[src/rtl/flash_latency_ctrl.sv]
// flash_latency_ctrl
//   Measures display-to-sensor latency. After the sensor has seen a run of
//   dark frames, the controller asks for a white flash and counts ticks
//   until the light sensor reports light, or until a timeout.
//
//   Optional feature: define FLASH_LATENCY_MINMAX_EN to track min/max of
//   all results since reset. Without it, min_ticks/max_ticks are tied to 0.
//
// Ports
//   clk           system clock
//   reset         synchronous active-high reset
//   start         single-cycle request for one measurement (ignored unless idle)
//   continuous    level; re-arms automatically after each result/timeout
//   abort         single-cycle cancel, highest priority after reset
//   frame_start   single-cycle pulse per video frame (clk domain)
//   sensor_on     debounced light-sensor level
//   flash         high exactly while measuring (pattern drawn white)
//   busy          high whenever not idle
//   result_valid  single-cycle pulse when result_ticks is updated
//   result_ticks  last measured latency in ticks
//   timeout       single-cycle pulse when a measurement is abandoned
//   min_ticks     smallest result since reset (feature build only)
//   max_ticks     largest result since reset (feature build only)
//   state_dbg     current FSM state (0 IDLE, 1 DARK, 2 MEASURE, 3 COOL)
//
// Handshake: all inputs are sampled on the rising clk edge; result_valid and
//   timeout are one-cycle strobes with no back-pressure, and result_ticks is
//   stable from the result_valid cycle until the next result or reset.
module flash_latency_ctrl #(
    parameter int CLK_HZ        = 100_000_000,
    parameter int TICK_HZ       = 10_000,
    parameter int SETTLE_FRAMES = 4,
    parameter int TIMEOUT_TICKS = 10_000
) (
    input  logic        clk,
    input  logic        reset,
    input  logic        start,
    input  logic        continuous,
    input  logic        abort,
    input  logic        frame_start,
    input  logic        sensor_on,
    output logic        flash,
    output logic        busy,
    output logic        result_valid,
    output logic [15:0] result_ticks,
    output logic        timeout,
    output logic [15:0] min_ticks,
    output logic [15:0] max_ticks,
    output logic [1:0]  state_dbg
);

    localparam int DIV = CLK_HZ / TICK_HZ;
    localparam int PW  = (DIV > 1) ? $clog2(DIV) : 1;
    localparam logic [PW-1:0] PRESC_LAST = PW'(DIV - 1);
    localparam logic [7:0]    SETTLE     = 8'(SETTLE_FRAMES);
    localparam logic [15:0]   TMO        = 16'(TIMEOUT_TICKS);

    typedef enum logic [1:0] {
        IDLE    = 2'd0,
        DARK    = 2'd1,
        MEASURE = 2'd2,
        COOL    = 2'd3
    } state_t;

    state_t          state;
    logic [7:0]      dark_cnt;
    logic [PW-1:0]   presc;
    logic [15:0]     lat;
    logic            cool_dark;   // sensor seen dark since entering COOL

    logic tick;
    logic capture;

    assign tick      = (presc == PRESC_LAST);
    // Light seen while measuring; a result beats a coincident timeout.
    assign capture   = (state == MEASURE) && sensor_on && !abort;
    assign state_dbg = state;

    always_ff @(posedge clk) begin
        if (reset) begin
            state        <= IDLE;
            dark_cnt     <= '0;
            presc        <= '0;
            lat          <= '0;
            cool_dark    <= 1'b0;
            flash        <= 1'b0;
            busy         <= 1'b0;
            result_valid <= 1'b0;
            timeout      <= 1'b0;
            result_ticks <= '0;
        end else begin
            result_valid <= 1'b0;
            timeout      <= 1'b0;
            if (abort) begin
                state <= IDLE;
                flash <= 1'b0;
                busy  <= 1'b0;
            end else begin
                case (state)
                    IDLE: begin
                        if (start || continuous) begin
                            state    <= DARK;
                            busy     <= 1'b1;
                            dark_cnt <= '0;
                        end
                    end
                    DARK: begin
                        // Light restarts the dark run; the frame after a full
                        // run of dark frames launches the flash.
                        if (sensor_on) begin
                            dark_cnt <= '0;
                        end else if (frame_start) begin
                            if (dark_cnt == SETTLE) begin
                                state <= MEASURE;
                                flash <= 1'b1;
                                presc <= '0;
                                lat   <= '0;
                            end else begin
                                dark_cnt <= dark_cnt + 8'd1;
                            end
                        end
                    end
                    MEASURE: begin
                        if (capture) begin
                            result_ticks <= lat;
                            result_valid <= 1'b1;
                            state        <= COOL;
                            flash        <= 1'b0;
                            cool_dark    <= 1'b0;
                        end else if (lat == TMO) begin
                            timeout   <= 1'b1;
                            state     <= COOL;
                            flash     <= 1'b0;
                            cool_dark <= 1'b0;
                        end else if (tick) begin
                            presc <= '0;
                            if (lat != 16'hFFFF) lat <= lat + 16'd1;
                        end else begin
                            presc <= presc + PW'(1);
                        end
                    end
                    COOL: begin
                        if (!sensor_on) cool_dark <= 1'b1;
                        // Leave only once the pattern has gone dark again and
                        // a new frame has begun.
                        if (frame_start && cool_dark && !sensor_on) begin
                            if (continuous) begin
                                state    <= DARK;
                                dark_cnt <= '0;
                            end else begin
                                state <= IDLE;
                                busy  <= 1'b0;
                            end
                        end
                    end
                    default: begin
                        state <= IDLE;
                        flash <= 1'b0;
                        busy  <= 1'b0;
                    end
                endcase
            end
        end
    end

`ifdef FLASH_LATENCY_MINMAX_EN
    logic have_result;

    always_ff @(posedge clk) begin
        if (reset) begin
            min_ticks   <= '0;
            max_ticks   <= '0;
            have_result <= 1'b0;
        end else if (capture) begin
            if (!have_result) begin
                min_ticks   <= lat;
                max_ticks   <= lat;
                have_result <= 1'b1;
            end else begin
                if (lat < min_ticks) min_ticks <= lat;
                if (lat > max_ticks) max_ticks <= lat;
            end
        end
    end
`else
    assign min_ticks = '0;
    assign max_ticks = '0;
`endif

endmodule

[config.mk]
export PLATFORM = ihp-sg13g2
export DESIGN_NAME = flash_latency_ctrl
export DESIGN_NICKNAME = d
export VERILOG_FILES = /design/src/rtl/flash_latency_ctrl.sv
export SDC_FILE = /design/constraint.sdc
export NUM_CORES = 1
export LEC_CHECK = 0
export ABC_AREA = 0
export BUFFER_PORTS_ARGS = -buffer_cell sg13g2_buf_2
export CORE_AREA = 24 24 187 190
export CTS_BUF_LIST = sg13g2_buf_8
export DETAILED_ROUTE_END_ITERATION = 8
export DIE_AREA = 0 0 211 214
export PLACE_DENSITY = 0.48
export RECOVER_POWER = 100
export SLEW_MARGIN = 25
export SYNTH_ARGS = -nofsm -noshare
export SYNTH_HDL_FRONTEND = slang
export SYNTH_SLANG_ARGS = --single-unit
[constraint.sdc]
create_clock -name clk -period 1.65 [get_ports clk]
set_input_delay 0.33 -clock clk [delete_from_list [all_inputs] [get_ports clk]]
set_output_delay 0.33 -clock clk [all_outputs]
set_load 0.005 [all_outputs]
==> results.json <==
{
  "outcome": "complete, but fails checks",
  "violations": "max-fanout violations",
  "diodes": 0,
  "ys_ff_latch": 61,
  "relSlewSlack": 0.883,
  "r2r-end": "lat[1]",
  "clk_pin_slew_ns": 0.03,
  "drtIter0Drc": 140,
  "numCtsBuffers": 17,
  "drc": 0,
  "final_core_util": 0.291,
  "fin_hold_ws_ns": 0.291,
  "endpoint": "lat[1]",
  "clock_latency_ns": 0.22,
  "finalCriticalPeriod_ns": 1.53,
  "critPathArrivalTime_ns": 1.64,
  "dp_hpwl_mm": 10.7,
  "fin_skew_ns": 0.00406,
  "dieArea_um2": 45200,
  "cts_max_path_buffers": 2,
  "synthTopCellsByArea": "dfrbpq_1 46%, a21oi_1 7.0%, nand2_1 6.2%",
  "cp_data_required_time_ns": 1.76,
  "dieHeight_um": 214,
  "grt_pass1_wl_mm": 21.7,
  "ys_types": 33,
  "yosysSeqAreaShare": 0.461,
  "regToRegSetupSlack_ns": 0.12,
  "core-area_um2": 26400,
  "area_growth_pct": 18.8,
  "routabilityCongestion": 0.514,
  "cp_max_fo": 8,
  "die_x_um": 211,
  "start_util": 0.245,
  "fmax_mhz": 653,
  "cap_violations": 0,
  "dp_slack_ns": 0.0667,
  "r2r.worst_path.cells": 7,
  "power.total_uw": 3280,
  "netlist_instances": 440,
  "start_kind": "flop",
  "min_path_type": "flop to flop",
  "drt_pass1_iterations": 4,
  "powerDensity_nw_per_um2": 425,
  "ant_nets": 0,
  "cts-root-buf": "buf_8",
  "yosysTopAreaCellShare": 0.461,
  "slew_viol_final": 0,
  "synth_area_leader_cell": "dfrbpq_1",
  "p_leak_uw": 1.19,
  "tns_ns": 0,
  "synth_ff_type": "dfrbpq_1",
  "report.final.hold_viol_count": 0,
  "grt_max_degree": 17,
  "worst-setup-path-type": "flop to flop",
  "portBuffers": 28,
  "grt_pass1_vias": 3361,
  "drive_gt1_frac": 0.0626,
  "grt_util_all_layers": 0.0417,
  "netlist_area_um2": 6480,
  "synth.avg_cell_area_um2": 14.7,
  "finalCritPeriodShare": 0.928,
  "rows": 43,
  "min-delay-start": "result_ticks[6]",
  "grt-ovfl-total": 0,
  "worstMarginPinSlew_ns": 0.292,
  "cts_sinks": 61,
  "setup_ws_ns": 0.120,
  "ios": 61,
  "rsz0062_at_grt": "no",
  "finalSetupViolCount": 0,
  "vias_per_cell": 5.61,
  "cp-startpoint": "lat[9]",
  "cts_max_level": 4,
  "cp-end-kind": "flop",
  "well_tap_count": 0,
  "wire_per_inst_um": 23.4,
  "routed_wl_mm": 13.5,
  "cts_tree": "built",
  "antenna_found_initial": 0,
  "ys_warn_count": 1,
  "drv_fanout": 1,
  "num_vias": 3226,
  "fin_nets": 581,
  "r2r-start": "lat[9]",
  "max-vdd-ir-drop_v": 0.00572
}
[stage by stage]
step | cell area, µm² | instances
2_1_floorplan | 7150 | 531
3_3_place_gp | 7320 | 552
3_5_place_dp | 7320 | 552
4_1_cts | 7740 | 572
5_1_grt | 7710 | 575
6_report | 7710 | 575
[where the power goes]
| group | total, µW | internal [µW] | switching [µW] |
|---|---|---|---|
| registers | 2010 | 2010 | 1.74 |
| logic | 85.7 | 20.4 | 65.3 |
| clock network | 1190 | 752 | 432 |
[how the worst min path moves through the flow]
stage / endpoint / cells past startpoint
after detailed placement: result_ticks[6] / 2
after floorplan: presc[0] / 2
after CTS: result_ticks[2] / 2
after global routing: dark_cnt[2] / 2
after global placement: result_ticks[2] / 2
final: result_ticks[6] / 2
[critical path: stages (launching register included)]
cell and delay (ns):
dfrbpq_1 0.27, nand2_1 0.15, nor4_1 0.23, nand3_1 0.24, buf_1 0.21, and4_1 0.17
nand2b_1 0.08, o21ai_1 0.07
[Yosys cell counts (3+ instances only)]
cell type	n
buf_1	47
nor2_1	34
inv_1	18
nand3_1	15
or3_1	4
nor4_2	4
or4_1	3
xnor2_1	11
and2_1	6
nor4_1	16
dfrbpq_1	61
nand3b_1	4
o21ai_1	21
nand2_1	55
or2_1	9
nand2b_1	9
a21o_1	6
nor3_1	25
nand4_1	12
a21oi_1	50
and3_1	6
and4_1	10
[state kept, by name, indices dropped and copies added, names as in the netlist]
name and flops:
lat 16, dark_cnt 8, busy 1, timeout 1
presc 14, result_valid 1, state_dbg 2, result_ticks 16
cool_dark 1, flash 1
[layout make-up]
type	count	area, µm²
Sequential cell	61	2990
Fill cell	1814	18700
Clock inverter	3	16.3
Multi-Input combinational cell	307	2940
Tie cell	93	675
Inverter	18	98.0
Timing Repair Buffer	76	588
Clock buffer	17	401
[cells in the final DEF, fill, tap and decap left out, types with 10 or more instances in the layout]
master,synthesis,routed
nor3_1,25,26
nand2_1,55,55
buf_8,2,17
nand3_1,15,15
dfrbpq_1,61,61
nor4_1,16,17
o21ai_1,21,21
nand4_1,12,12
a21oi_1,50,50
buf_2,1,12
and4_1,10,10
buf_1,47,62
xnor2_1,11,11
tiehi,1,61
tielo,1,32
nor2_1,34,34
inv_1,18,21
[timing repair]
item                                    4_1_cts  5_1_grt
setup buffers                                 0        3
hold buffers                                  0        0
endpoints found under the setup margin        0       10
resized for setup                             0        1
[layer usage]
metal	vias up	GRT usage	wire length (µm)	part of all wire
Metal5	-	0	0	0
Metal4	0	0.000196	236	0.018
Metal3	67	0.0690	6300	0.47
Metal2	1430	0.101	6930	0.51
Metal1	1729	-	-	-
[logic make-up (layout without fill, tap and decap cells)]
logic type      after synthesis  after routing  synth area share
simple gates                215            215             0.311
compound gates               80             80             0.117
buf+inv                      70            114            0.0809
flops                        61             61             0.461
xor+xnor                     11             11            0.0246
other cells                   2             93           0.00224
mux                           1              1           0.00280
Power figures use the tool's default switching activity.
